--- src/rtl/mem_arb_pkg.sv ---
// rtl/mem_arb_pkg.sv - shared state encoding and port/op constants for the memory arbiter
package mem_arb_pkg;

  typedef enum logic [1:0] {
    IDLE  = 2'd0,
    ISSUE = 2'd1,
    DONE  = 2'd2
  } state_t;

  localparam logic PORT_A = 1'b0;
  localparam logic PORT_B = 1'b1;

  localparam logic OP_RD = 1'b0;
  localparam logic OP_WR = 1'b1;

endpackage

--- src/rtl/sync_2ff.sv ---
// rtl/sync_2ff.sv - 1-bit two-flop synchronizer for level signals from the memory clock domain
module sync_2ff (
  input  logic clk,
  input  logic reset,
  input  logic d,
  output logic q
);

  logic meta;

  always_ff @(posedge clk) begin
    if (!reset) begin
      meta <= 1'b0;
      q    <= 1'b0;
    end else begin
      meta <= d;
      q    <= meta;
    end
  end

endmodule

--- src/rtl/mem_arbiter.sv ---
// rtl/mem_arbiter.sv - two-port round-robin arbiter sequencing word requests onto the req/fin memory handshake
module mem_arbiter
  import mem_arb_pkg::*;
#(
  parameter int TIMEOUT = 1024
) (
  input  logic        clk,
  input  logic        reset,
  input  logic        a_req,
  input  logic        a_we,
  input  logic [31:0] a_addr,
  input  logic [31:0] a_wdata,
  output logic        a_ack,
  output logic        a_err,
  output logic [31:0] a_rdata,
  input  logic        b_req,
  input  logic        b_we,
  input  logic [31:0] b_addr,
  input  logic [31:0] b_wdata,
  output logic        b_ack,
  output logic        b_err,
  output logic [31:0] b_rdata,
  output logic        mem_wr_req,
  output logic        mem_rd_req,
  output logic [31:0] mem_addr,
  output logic [31:0] mem_wdata,
  input  logic        mem_wr_fin,
  input  logic        mem_rd_fin,
  input  logic [31:0] mem_rd_data
);

  localparam int            CW   = $clog2(TIMEOUT + 1);
  localparam logic [CW-1:0] TLIM = CW'(TIMEOUT - 1);

  state_t        state, state_nxt;
  logic          gnt_port;
  logic          op;
  logic          last;
  logic          armed;
  logic [CW-1:0] tcnt;
  logic          wr_fin_s, rd_fin_s, fin_s;

  logic          grant, finish, expire;
  logic          g_port, g_we;
  logic [31:0]   g_addr, g_wdata;

  sync_2ff u_wr_fin_sync (
    .clk   (clk),
    .reset (reset),
    .d     (mem_wr_fin),
    .q     (wr_fin_s)
  );

  sync_2ff u_rd_fin_sync (
    .clk   (clk),
    .reset (reset),
    .d     (mem_rd_fin),
    .q     (rd_fin_s)
  );

  assign fin_s = (op == OP_WR) ? wr_fin_s : rd_fin_s;

  always_ff @(posedge clk) begin
    if (!reset) state <= IDLE;
    else        state <= state_nxt;
  end

  always_comb begin
    state_nxt = state;
    grant     = 1'b0;
    finish    = 1'b0;
    expire    = 1'b0;
    g_port    = PORT_A;
    case (state)
      IDLE: begin
        if (a_req || b_req) begin
          grant     = 1'b1;
          state_nxt = ISSUE;
          if (a_req && b_req) g_port = (last == PORT_A) ? PORT_B : PORT_A;
          else if (a_req)     g_port = PORT_A;
          else                g_port = PORT_B;
        end
      end
      ISSUE: begin
        // A fin seen high before it has been seen low belongs to the previous op.
        if (armed && fin_s) begin
          finish    = 1'b1;
          state_nxt = DONE;
        end else if (tcnt == TLIM) begin
          expire    = 1'b1;
          state_nxt = IDLE;
        end
      end
      DONE:    state_nxt = IDLE;
      default: state_nxt = IDLE;
    endcase
  end

  always_comb begin
    g_we    = a_we;
    g_addr  = a_addr;
    g_wdata = a_wdata;
    if (g_port == PORT_B) begin
      g_we    = b_we;
      g_addr  = b_addr;
      g_wdata = b_wdata;
    end
  end

  always_ff @(posedge clk) begin
    if (!reset) begin
      gnt_port   <= PORT_A;
      op         <= OP_RD;
      last       <= PORT_B;
      armed      <= 1'b0;
      tcnt       <= '0;
      mem_wr_req <= 1'b0;
      mem_rd_req <= 1'b0;
      mem_addr   <= '0;
      mem_wdata  <= '0;
      a_ack      <= 1'b0;
      a_err      <= 1'b0;
      a_rdata    <= '0;
      b_ack      <= 1'b0;
      b_err      <= 1'b0;
      b_rdata    <= '0;
    end else begin
      a_ack <= 1'b0;
      a_err <= 1'b0;
      b_ack <= 1'b0;
      b_err <= 1'b0;

      if (grant) begin
        gnt_port   <= g_port;
        last       <= g_port;
        op         <= g_we ? OP_WR : OP_RD;
        armed      <= 1'b0;
        tcnt       <= '0;
        mem_addr   <= g_addr;
        mem_wdata  <= g_wdata;
        mem_wr_req <= g_we;
        mem_rd_req <= !g_we;
      end

      if (state == ISSUE) begin
        tcnt <= tcnt + 1'b1;
        if (!fin_s) armed <= 1'b1;
      end

      if (finish || expire) begin
        mem_wr_req <= 1'b0;
        mem_rd_req <= 1'b0;
        if (gnt_port == PORT_A) begin
          a_ack <= 1'b1;
          a_err <= expire;
        end else begin
          b_ack <= 1'b1;
          b_err <= expire;
        end
      end

      if (finish && op == OP_RD) begin
        if (gnt_port == PORT_A) a_rdata <= mem_rd_data;
        else                    b_rdata <= mem_rd_data;
      end
    end
  end

endmodule

--- config.mk ---
export PLATFORM = ihp-sg13g2
export DESIGN_NAME = mem_arbiter
export DESIGN_NICKNAME = d
export VERILOG_FILES = /design/src/rtl/mem_arb_pkg.sv /design/src/rtl/sync_2ff.sv /design/src/rtl/mem_arbiter.sv
export SDC_FILE = /design/constraint.sdc
export NUM_CORES = 1
export LEC_CHECK = 0
export CAP_MARGIN = 10
export CORE_ASPECT_RATIO = 0.8
export CORE_MARGIN = 20
export CORE_UTILIZATION = 67
export DETAILED_ROUTE_END_ITERATION = 8
export DONT_BUFFER_PORTS = 1
export PLACE_DENSITY = 0.86
export SYNTH_ARGS = -nofsm -noshare
export SYNTH_HDL_FRONTEND = slang
export SYNTH_HIERARCHICAL = 1
export SYNTH_SLANG_ARGS = --single-unit
--- constraint.sdc ---
create_clock -name clk -period 2.82 [get_ports clk]
set_clock_uncertainty 0.1 [all_clocks]
set_input_delay 0.564 -clock clk [delete_from_list [all_inputs] [get_ports clk]]
set_output_delay 0.564 -clock clk [all_outputs]
set_load 0.05 [all_outputs]
==> results of run 1 <==
[power by group]
part,total (W),switching (W),internal (W)
combinational,0.000358,0.000209,0.000149
sequential,0.00345,0.000289,0.00316
clock,0.00242,0.000738,0.00168
total,0.00623,0.00124,0.00499
[cell families after synthesis]
group | after synthesis | synth area share
DFF | 155 | 0.547
buffers and inverters | 188 | 0.104
xor gates and xnor gates | 6 | 0.00628
and+or+nand+nor | 197 | 0.121
other | 3 | 0.00157
AOI/OAI and AO/OA | 204 | 0.134
muxes | 66 | 0.0863
[layout by cell type (no fill, tap or decap)]
master / count
a221oi_1: 1
a22oi_1: 1
xnor2_1: 4
and4_1: 1
nor2_1: 17
nand3b_1: 1
inv_1: 138
nand2b_2: 1
buf_16: 16
nand2b_1: 68
mux2_1: 66
nor4_2: 1
xor2_1: 2
buf_1: 66
and2_1: 6
nor4_1: 6
nand2_1: 74
nor2b_1: 3
nand3_1: 4
or4_1: 2
tiehi: 155
nand2_2: 2
buf_8: 33
or2_1: 1
dfrbpq_1: 155
a21oi_1: 133
o21ai_1: 69
nand4_1: 1
buf_2: 4
nor3_1: 8
and3_1: 1
[routing by layer]
metal | vias to the layer above | global-route usage | wire length [um] | part of all wire
Metal3 | 122 | 0.177 | 12700 | 0.43
Metal1 | 3044 | - | - | -
Metal2 | 2660 | 0.296 | 16200 | 0.55
Metal5 | - | 0 | 0 | 0
Metal4 | 0 | 0 | 726 | 0.024
[final timing paths]
check                     to
min          u_wr_fin_sync/q
max reg2reg       b_rdata[7]
max               b_rdata[7]
min reg2reg  u_wr_fin_sync/q
[worst max-delay path, delay by kind of cell, from the launching register on]
family / cells / cell delay (ps)
simple gates: 3 / 850
buf+inv: 3 / 550
flops: 1 / 210
compound gates: 1 / 70
[through the flow]
step | cell area [um2] | worst slack [ps] | utilization | total power, W | instances
after floorplan | 15000 | 1410 | - | 0.00373 | 971
after global placement | 14800 | 1020 | 0.739 | 0.00380 | 986
after detailed placement | 14800 | 956 | 0.739 | 0.00381 | 986
after CTS | 16300 | 923 | 0.816 | 0.00623 | 1040
after global routing | 16300 | 754 | 0.816 | 0.00639 | 1040
final | 16300 | 922 | 0.816 | 0.00623 | 1040
[cell type report]
type                    count  share of cell area
clock buffers              49              0.0922
clock inverters             5             0.00167
inverters                 133              0.0444
multi-input cells         473               0.296
flip-flops and latches    155               0.466
tie cells                 155              0.0690
repair buffers             70              0.0316
[state kept, by name, indices dropped and copies added, names as in the netlist]
| name | flops |
|---|---|
| a_ack | 1 |
| a_err | 1 |
| a_rdata | 32 |
| armed | 1 |
| b_ack | 1 |
| b_err | 1 |
| b_rdata | 32 |
| gnt_port | 1 |
| last | 1 |
| mem_addr | 32 |
| mem_rd_req | 1 |
| mem_wdata | 32 |
| mem_wr_req | 1 |
| op | 1 |
| state | 2 |
| tcnt | 11 |
| u_rd_fin_sync/meta | 1 |
| u_rd_fin_sync/q | 1 |
| u_wr_fin_sync/meta | 1 |
| u_wr_fin_sync/q | 1 |
==> flow_metrics.env, run 1 <==
export IMPL_p_leak_nw=340
export IMPL_fin_crit_sh=0.673
export IMPL_yosysWarnings=5
export IMPL_rsz0062_at_grt="false"
export IMPL_timing_hold_ws_ps=155
export IMPL_finalSetupTns_ps=0
export IMPL_startpoint_type="flip-flop"
export IMPL_cts_made_buffers=49
export IMPL_boundaryPins=302
export IMPL_grt_pass1_wl_mm=44.1
export IMPL_cp_cell_sequence="nand2b_2 > nor4_1 > buf_1 > buf_1 > buf_1 > nand2b_1 > a21oi_1"
export IMPL_dp_hpwl_mm=22.9
export IMPL_multiInputGateArea_mm2=0.00482
export IMPL_synth_top_area_share=0.547
export IMPL_drc=0
export IMPL_yosysMostFrequentCell="dfrbpq_1"
export IMPL_clockBufferDepth=3
export IMPL_slew_headroom=0.732
export IMPL_violations="max-fanout violations"
export IMPL_cp_slowest_cell="nor4_1"
export IMPL_min_path_type="reg2reg"
export IMPL_seq_area_frac_synth=0.547
export IMPL_cts_sinks=155
export IMPL_n_fill_cell=734
export IMPL_postCtsSetupRepairBufs=0
export IMPL_via_count=5826
export IMPL_drt_iter0_drc=282
export IMPL_hold_violations=0
export IMPL_hold_buffers=0
export IMPL_setup_viol=0
export IMPL_synth_distinct_cells=31
export IMPL_period_minus_slack_ps=1900
export IMPL_worstSkewPairLatency_ps=370
export IMPL_track_usage=0.115
export IMPL_syn_inst=819
export IMPL_cts_root_buf="buf_8"
export IMPL_first_pass_iters=4
export IMPL_maxCapViolations=0
export IMPL_htreeDepth=5
export IMPL_regArea_mm2=0.00759
export IMPL_antenna_found_initial=0
export IMPL_avgSynthCellArea_um2=16.9
export IMPL_regToRegSetupSlack_ps=920
export IMPL_rows=33
export IMPL_status="finished with violations"
export IMPL_die_area_mm2=0.0339
export IMPL_die_w_um=201
export IMPL_critPathMaxFanout=7
export IMPL_tap_cells=0
export IMPL_clock_fmax_ghz=0.527
export IMPL_cp_end_kind="flip-flop"
export IMPL_hold_depth=1
export IMPL_synth_flop_cell="dfrbpq_1"
export IMPL_grt_pass1_vias=6038
export IMPL_drv_fanout=1
export IMPL_crit_required_ps=2960
export IMPL_yosysTopAreaCell="dfrbpq_1"
export IMPL_crit_arrival_ps=2040
export IMPL_grt_overflow=0
export IMPL_grt_max_degree=78
export IMPL_tightest_slew_ps=672
export IMPL_synth_seq_cells=155
export IMPL_r2r_start="state[1]"
export IMPL_core_mm2=0.0200
export IMPL_hp_start="u_wr_fin_sync/meta"
export IMPL_clk_pin_slew_ps=30
export IMPL_vdd_ir_drop_max_v=0.00518
export IMPL_syn2layout_area_growth_pct=17.5
export IMPL_synth_area_leaders="dfrbpq_1 (55%), a21oi_1 (8.7%), mux2_1 (8.6%)"
export IMPL_viasPerCell=5.60
export IMPL_powerDensity_mw_per_mm2=382
export IMPL_slowest_delay_ps=570
export IMPL_netlist_area_mm2=0.0139
export IMPL_critPathLaunch="state[1]"
export IMPL_gp_congestion=0.627
export IMPL_synth_common_cells="dfrbpq_1 (155), a21oi_1 (133), inv_1 (133)"
export IMPL_initial_core_util=0.694
export IMPL_final_antenna_net_count=0
export IMPL_cts_resized=0
export IMPL_fin_nets=1205
export IMPL_die_h_um=169
export IMPL_r2r_cells=7
export IMPL_path_class="reg2reg"
export IMPL_path_common_cell="buf_1"
export IMPL_drv_slew=0
export IMPL_cts_tree="done"
export IMPL_diodes=0
export IMPL_drive_above_1_share=0.0548
export IMPL_place_port_buffers=0
export IMPL_wl_per_cell_um=28.5
export IMPL_routed_wl_mm=29.7
(Power assumes the default switching activity.)
==> run 2: changes to the inputs <==
Settings changed: ABC_AREA set to 1, CORE_UTILIZATION 67 to 62, PLACE_DENSITY 0.86 to 0.8.
Clock period 2.82 ns to 1.9 ns, I/O delays scaled along.
==> run 2 against run 1 <==
- the flow still finishes with violations (max-fanout violations)
- non-clock buffer count increased by 9
- critical path type unchanged
- critical path depth up 1
- final area is 3.0% lower
- sequential power is 50% higher
- register-to-register slack worse by 690 ps
- power grew 49%
- critical endpoint is now a_rdata[8]
- sequential cell count unchanged
==> flow_metrics.env, run 2 <==
export IMPL_tightest_slew_ps=355
export IMPL_timing_hold_ws_ps=21.1
export IMPL_clkPwrFrac=0.389
export IMPL_netlist_area_mm2=0.0131
export IMPL_hold_depth=2
export IMPL_synth_top_area_share=0.579
export IMPL_antenna_found_initial=0
export IMPL_gp_congestion=0.678
export IMPL_crit_required_ps=2030
export IMPL_drv_fanout=1
export IMPL_wl_per_cell_um=31.1
export IMPL_cts_sinks=155
export IMPL_htreeDepth=5
export IMPL_wl_metal3_mm=14.3
export IMPL_cp_end_kind="flip-flop"
export IMPL_yosysWarnings=5
export IMPL_via_count=6236
export IMPL_place_port_buffers=0
export IMPL_p_leak_nw=383
export IMPL_combPwrFrac=0.052
export IMPL_clk_pin_slew_ps=20
export IMPL_final_cell_mix="o21ai_1 (200), dfrbpq_1 (155), tiehi (155)"
export IMPL_status="finished with violations"
export IMPL_avgSynthCellArea_um2=16.3
export IMPL_die_area_mm2=0.0345
export IMPL_cts_resized=0
export IMPL_worstSkewPairLatency_ps=360
export IMPL_routed_wl_mm=32.3
export IMPL_postCtsSetupRepairBufs=0
export IMPL_metal4_length_mm=1.67
export IMPL_clockBufferDepth=3
export IMPL_hold_violations=0
export IMPL_maxCapViolations=0
export IMPL_syn2layout_area_growth_pct=20.6
export IMPL_p_seq_frac=0.559
export IMPL_drc=0
export IMPL_n_fill_cell=836
export IMPL_final_common_cell="o21ai_1"
export IMPL_drv_slew=0
export IMPL_cts_tree="done"
export IMPL_startpoint_type="flip-flop"
export IMPL_seq_area_frac_synth=0.579
export IMPL_yosysTopAreaCell="dfrbpq_1"
export IMPL_vdd_ir_drop_max_v=0.00601
export IMPL_min_path_type="in2reg"
export IMPL_p_int_w=0.00737
export IMPL_grt_pass1_wl_mm=46.8
export IMPL_layout_cells_non_filler=1037
export IMPL_crit_arrival_ps=1800
export IMPL_path_class="reg2reg"
export IMPL_drive_above_1_share=0.0839
export IMPL_synth_flop_cell="dfrbpq_1"
export IMPL_cts_root_buf="buf_8"
export IMPL_synth_distinct_cells=24
export IMPL_clock_fmax_ghz=0.598
export IMPL_fin_crit_sh=0.880
export IMPL_grt_overflow=0
export IMPL_boundaryPins=302
export IMPL_critPathMaxFanout=6
export IMPL_cts_made_buffers=49
export IMPL_period_minus_slack_ps=1670
export IMPL_dp_cells=979
export IMPL_switching_share=0.205
export IMPL_rows=33
export IMPL_syn_inst=804
export IMPL_initial_core_util=0.648
export IMPL_setup_viol=0
export IMPL_p_switching_w=0.00189
export IMPL_hold_buffers=3
export IMPL_tap_cells=0
export IMPL_finalSetupTns_ps=0
export IMPL_first_pass_iters=5
export IMPL_synth_seq_cells=155
export IMPL_wirelength_metal2_mm=16.3
export IMPL_diodes=0
export IMPL_powerDensity_mw_per_mm2=585
export IMPL_rsz0062_at_grt="false"
export IMPL_core_mm2=0.0202
export IMPL_die_h_um=170
export IMPL_viasPerCell=6.01
export IMPL_grt_pass1_vias=5964
export IMPL_fin_nets=1202
export IMPL_die_w_um=203
export IMPL_synth_area_leaders="dfrbpq_1 (58%), o21ai_1 (14%), nand2_1 (7.9%)"
export IMPL_dp_hpwl_mm=25.4
export IMPL_yosysMostFrequentCell="o21ai_1"
export IMPL_synth_common_cells="o21ai_1 (200), dfrbpq_1 (155), nand2_1 (143)"
export IMPL_violations="max-fanout violations"
export IMPL_final_antenna_net_count=0
export IMPL_slew_headroom=0.858
export IMPL_r2r_cells=8
export IMPL_drt_iter0_drc=362
export IMPL_grt_max_degree=74
export IMPL_track_usage=0.121
-- run 2: through the flow --
step / utilization / worst slack [ps] / total power (W) / cell area, um2
2_1_floorplan: - / 656 / 0.00549 / 14200
3_3_place_gp: 0.703 / 363 / 0.00563 / 14200
3_5_place_dp: 0.703 / 296 / 0.00566 / 14200
4_1_cts: 0.781 / 256 / 0.00925 / 15800
5_1_grt: 0.782 / 128 / 0.00949 / 15800
6_report: 0.782 / 228 / 0.00926 / 15800
-- run 2: worst max-delay path: stages, from the launching register on --
cell and delay, ps:
dfrbpq_1 230, nor2_1 100, nor3_2 180, nand2_2 110, nor3_2 280, buf_1 210, buf_1 160, o21ai_1 80
nor2b_1 80
-- run 2: cell type report --
type / instances / area (um2) / share of cell area
tie cells: 155 / 1120 / 0.0711
flip-flops and latches: 155 / 7590 / 0.480
inverters: 53 / 298 / 0.0188
repair buffers: 79 / 697 / 0.0440
clock inverters: 5 / 27.2 / 0.00172
multi-input cells: 541 / 4570 / 0.289
clock buffers: 49 / 1500 / 0.0951
-- run 2: final timing paths --
check / from / end / slack [ps]
max: op / a_rdata[8] / 230
min: reset / b_rdata[7] / 20
max reg2reg: op / a_rdata[8] / 230
min reg2reg: u_rd_fin_sync/meta / u_rd_fin_sync/q / 160
-- run 2: routing by layer --
| layer | vias to the layer above | GRT usage | share of wire |
|---|---|---|---|
| Metal5 | - | 0 | 0.0015 |
| Metal1 | 3031 | - | - |
| Metal2 | 2907 | 0.301 | 0.50 |
| Metal4 | 7 | 0.00865 | 0.052 |
| Metal3 | 291 | 0.190 | 0.44 |
-- run 2: power by group through the flow --
stage	Combinational [W]	Sequential, W	Clock, W
3_3_place_gp	0.000422	0.00521	0
4_1_cts	0.000465	0.00518	0.00361
5_1_grt	0.000540	0.00519	0.00376
2_1_floorplan	0.000343	0.00514	0
3_5_place_dp	0.000448	0.00521	0
6_report	0.000485	0.00518	0.00360
-- run 2: logic make-up after synthesis --
| group | after synthesis | synth area share |
|---|---|---|
| AO/OA/AOI/OAI | 209 | 0.145 |
| buffers and inverters | 105 | 0.0709 |
| flip-flops | 155 | 0.579 |
| other | 3 | 0.00166 |
| AND/OR/NAND/NOR | 332 | 0.203 |
==> run 3: changes to the inputs <==
Settings changed: ABC_AREA 1 to not set.
==> run 3 against run 2 <==
- the run still ends with max-fanout violations unresolved
- fmax shrank 0.57%
- setup slack lost 9.6 ps
- via count shrank 5.3%
- largest power group unchanged
- non-clock buffer count grew 11
- worst hold slack lost 6.3 ps
- critical path depth shrank 1
- die area grew 4.5%
- final area grew 5.3%
- global-route usage shrank 1.1 points
- first-iteration DRC count shrank 27%
- power grew 0.32%
- final cell count grew 2.2%
==> flow_metrics.env, run 3 (same netlist as run 1, synthesis figures left out) <==
export IMPL_grt_pass1_vias=6037
export IMPL_r2r_cells=7
export IMPL_min_path_type="in2reg"
export IMPL_fin_crit_sh=0.885
export IMPL_rsz0062_at_grt="false"
export IMPL_powerDensity_mw_per_mm2=558
export IMPL_crit_buf_inv=3
export IMPL_path_delay_family="simple AND/OR/NAND/NOR gates"
export IMPL_maxCapViolations=0
export IMPL_vdd_ir_drop_max_v=0.00890
export IMPL_pre_cts_ws_ps=255
export IMPL_grt_max_degree=78
export IMPL_core_mm2=0.0215
export IMPL_track_usage=0.110
export IMPL_boundaryPins=302
export IMPL_finalSetupTns_ps=0
export IMPL_wl_per_cell_um=28.6
export IMPL_cp_cell_sequence="nand2b_2 > nor4_1 > buf_8 > buf_1 > buf_1 > nand2_1 > a21oi_1"
export IMPL_critPathMaxFanout=8
export IMPL_drv_fanout=1
export IMPL_cts_sinks=155
export IMPL_clockBufferDepth=3
export IMPL_n_fill_cell=847
export IMPL_whs_endpoint="mem_wdata[15]"
export IMPL_viasPerCell=5.57
export IMPL_crit_required_ps=2030
export IMPL_path_common_cell="buf_1"
export IMPL_place_port_buffers=0
export IMPL_drv_slew=0
export IMPL_cp_slowest_cell="nor4_1"
export IMPL_path_class="reg2reg"
export IMPL_clock_fmax_ghz=0.595
export IMPL_grt_overflow=0
export IMPL_period_minus_slack_ps=1680
export IMPL_cts_root_buf="buf_8"
export IMPL_die_w_um=207
export IMPL_syn2layout_area_growth_pct=20.0
export IMPL_dp_hpwl_mm=23.6
export IMPL_diodes=0
export IMPL_fin_nets=1225
export IMPL_worst_slack_ps=218
export IMPL_gp_congestion=0.616
export IMPL_hp_start="reset"
export IMPL_violations="max-fanout violations"
export IMPL_setup_viol=0
export IMPL_htreeDepth=5
export IMPL_rows=34
export IMPL_status="finished with violations"
export IMPL_r2r_end="b_rdata[8]"
export IMPL_crit_arrival_ps=1810
export IMPL_cts_made_buffers=49
export IMPL_clk_pin_slew_ps=30
export IMPL_slew_headroom=0.777
export IMPL_final_antenna_net_count=0
export IMPL_drc=0
export IMPL_regToRegSetupSlack_ps=220
export IMPL_die_area_mm2=0.0360
export IMPL_routed_wl_mm=30.4
export IMPL_p_leak_nw=414
export IMPL_cp_end_kind="flip-flop"
export IMPL_via_count=5908
export IMPL_tightest_slew_ps=558
export IMPL_initial_core_util=0.646
export IMPL_die_h_um=174
export IMPL_grt_pass1_wl_mm=44.5
export IMPL_final_core_util=0.776
export IMPL_drive_above_1_share=0.0698
export IMPL_power_total_w=0.00929
export IMPL_slowest_delay_ps=350
export IMPL_r2r_start="state[1]"
export IMPL_hold_depth=2
export IMPL_startpoint_type="flip-flop"
export IMPL_antenna_found_initial=0
export IMPL_hold_violations=0
export IMPL_drt_iter0_drc=266
export IMPL_cts_tree="done"
export IMPL_final_cell_mix="dfrbpq_1 (155), tiehi (155), inv_1 (138)"
export IMPL_tap_cells=0
export IMPL_first_pass_iters=4
export IMPL_worstSkewPairLatency_ps=370
-- run 3: final cells by class --
cell class / instances / area [um2] / area share
clock buffers: 49 / 1500 / 0.0903
clock inverters: 5 / 27.2 / 0.00163
inverters: 133 / 724 / 0.0435
multi-input cells: 473 / 4820 / 0.290
flip-flops and latches: 155 / 7590 / 0.456
tie cells: 155 / 1120 / 0.0676
repair buffers: 90 / 855 / 0.0513
-- run 3: how the worst max path moves through the flow --
| stage | endpoint | startpoint | cells after the start |
|---|---|---|---|
| final | b_rdata[8] | state[1] | 7 |
| after global routing | b_rdata[8] | state[1] | 7 |
| after CTS | b_rdata[8] | state[1] | 7 |
| after detailed placement | b_rdata[12] | state[1] | 7 |
| after global placement | mem_wdata[27] | a_req | 6 |
| after floorplan | mem_addr[10] | a_req | 7 |
-- run 3: metal layers --
| layer | global-route usage | vias up | wire length [um] |
|---|---|---|---|
| Metal4 | 0 | 0 | 827 |
| Metal2 | 0.278 | 2697 | 16400 |
| Metal3 | 0.172 | 134 | 13200 |
| Metal5 | 0 | - | 0 |
| Metal1 | - | 3077 | - |
-- run 3: power breakdown --
group          total (W)  switching, W  internal (W)
registers        0.00511      0.000427       0.00469
clock network    0.00360       0.00110       0.00250
logic           0.000576      0.000314      0.000262
total            0.00929       0.00184       0.00745
-- run 3: repair_timing --
item | in CTS | in global routing
hold endpoints to repair | 2 | 8
hold buffers | 2 | 8
endpoints found under the setup margin | 0 | 0
setup buffers | 0 | 0
resized for setup | 0 | 0
-- run 3: per-stage QoR --
step                      cell area, um2  std cells  hold slack (ps)
after floorplan                    15000        971              144
after global placement             14900        995              148
after detailed placement           15000        996              148
after CTS                          16500       1052             1.50
after global routing               16700       1060            -2.38
final                              16700       1060             14.9
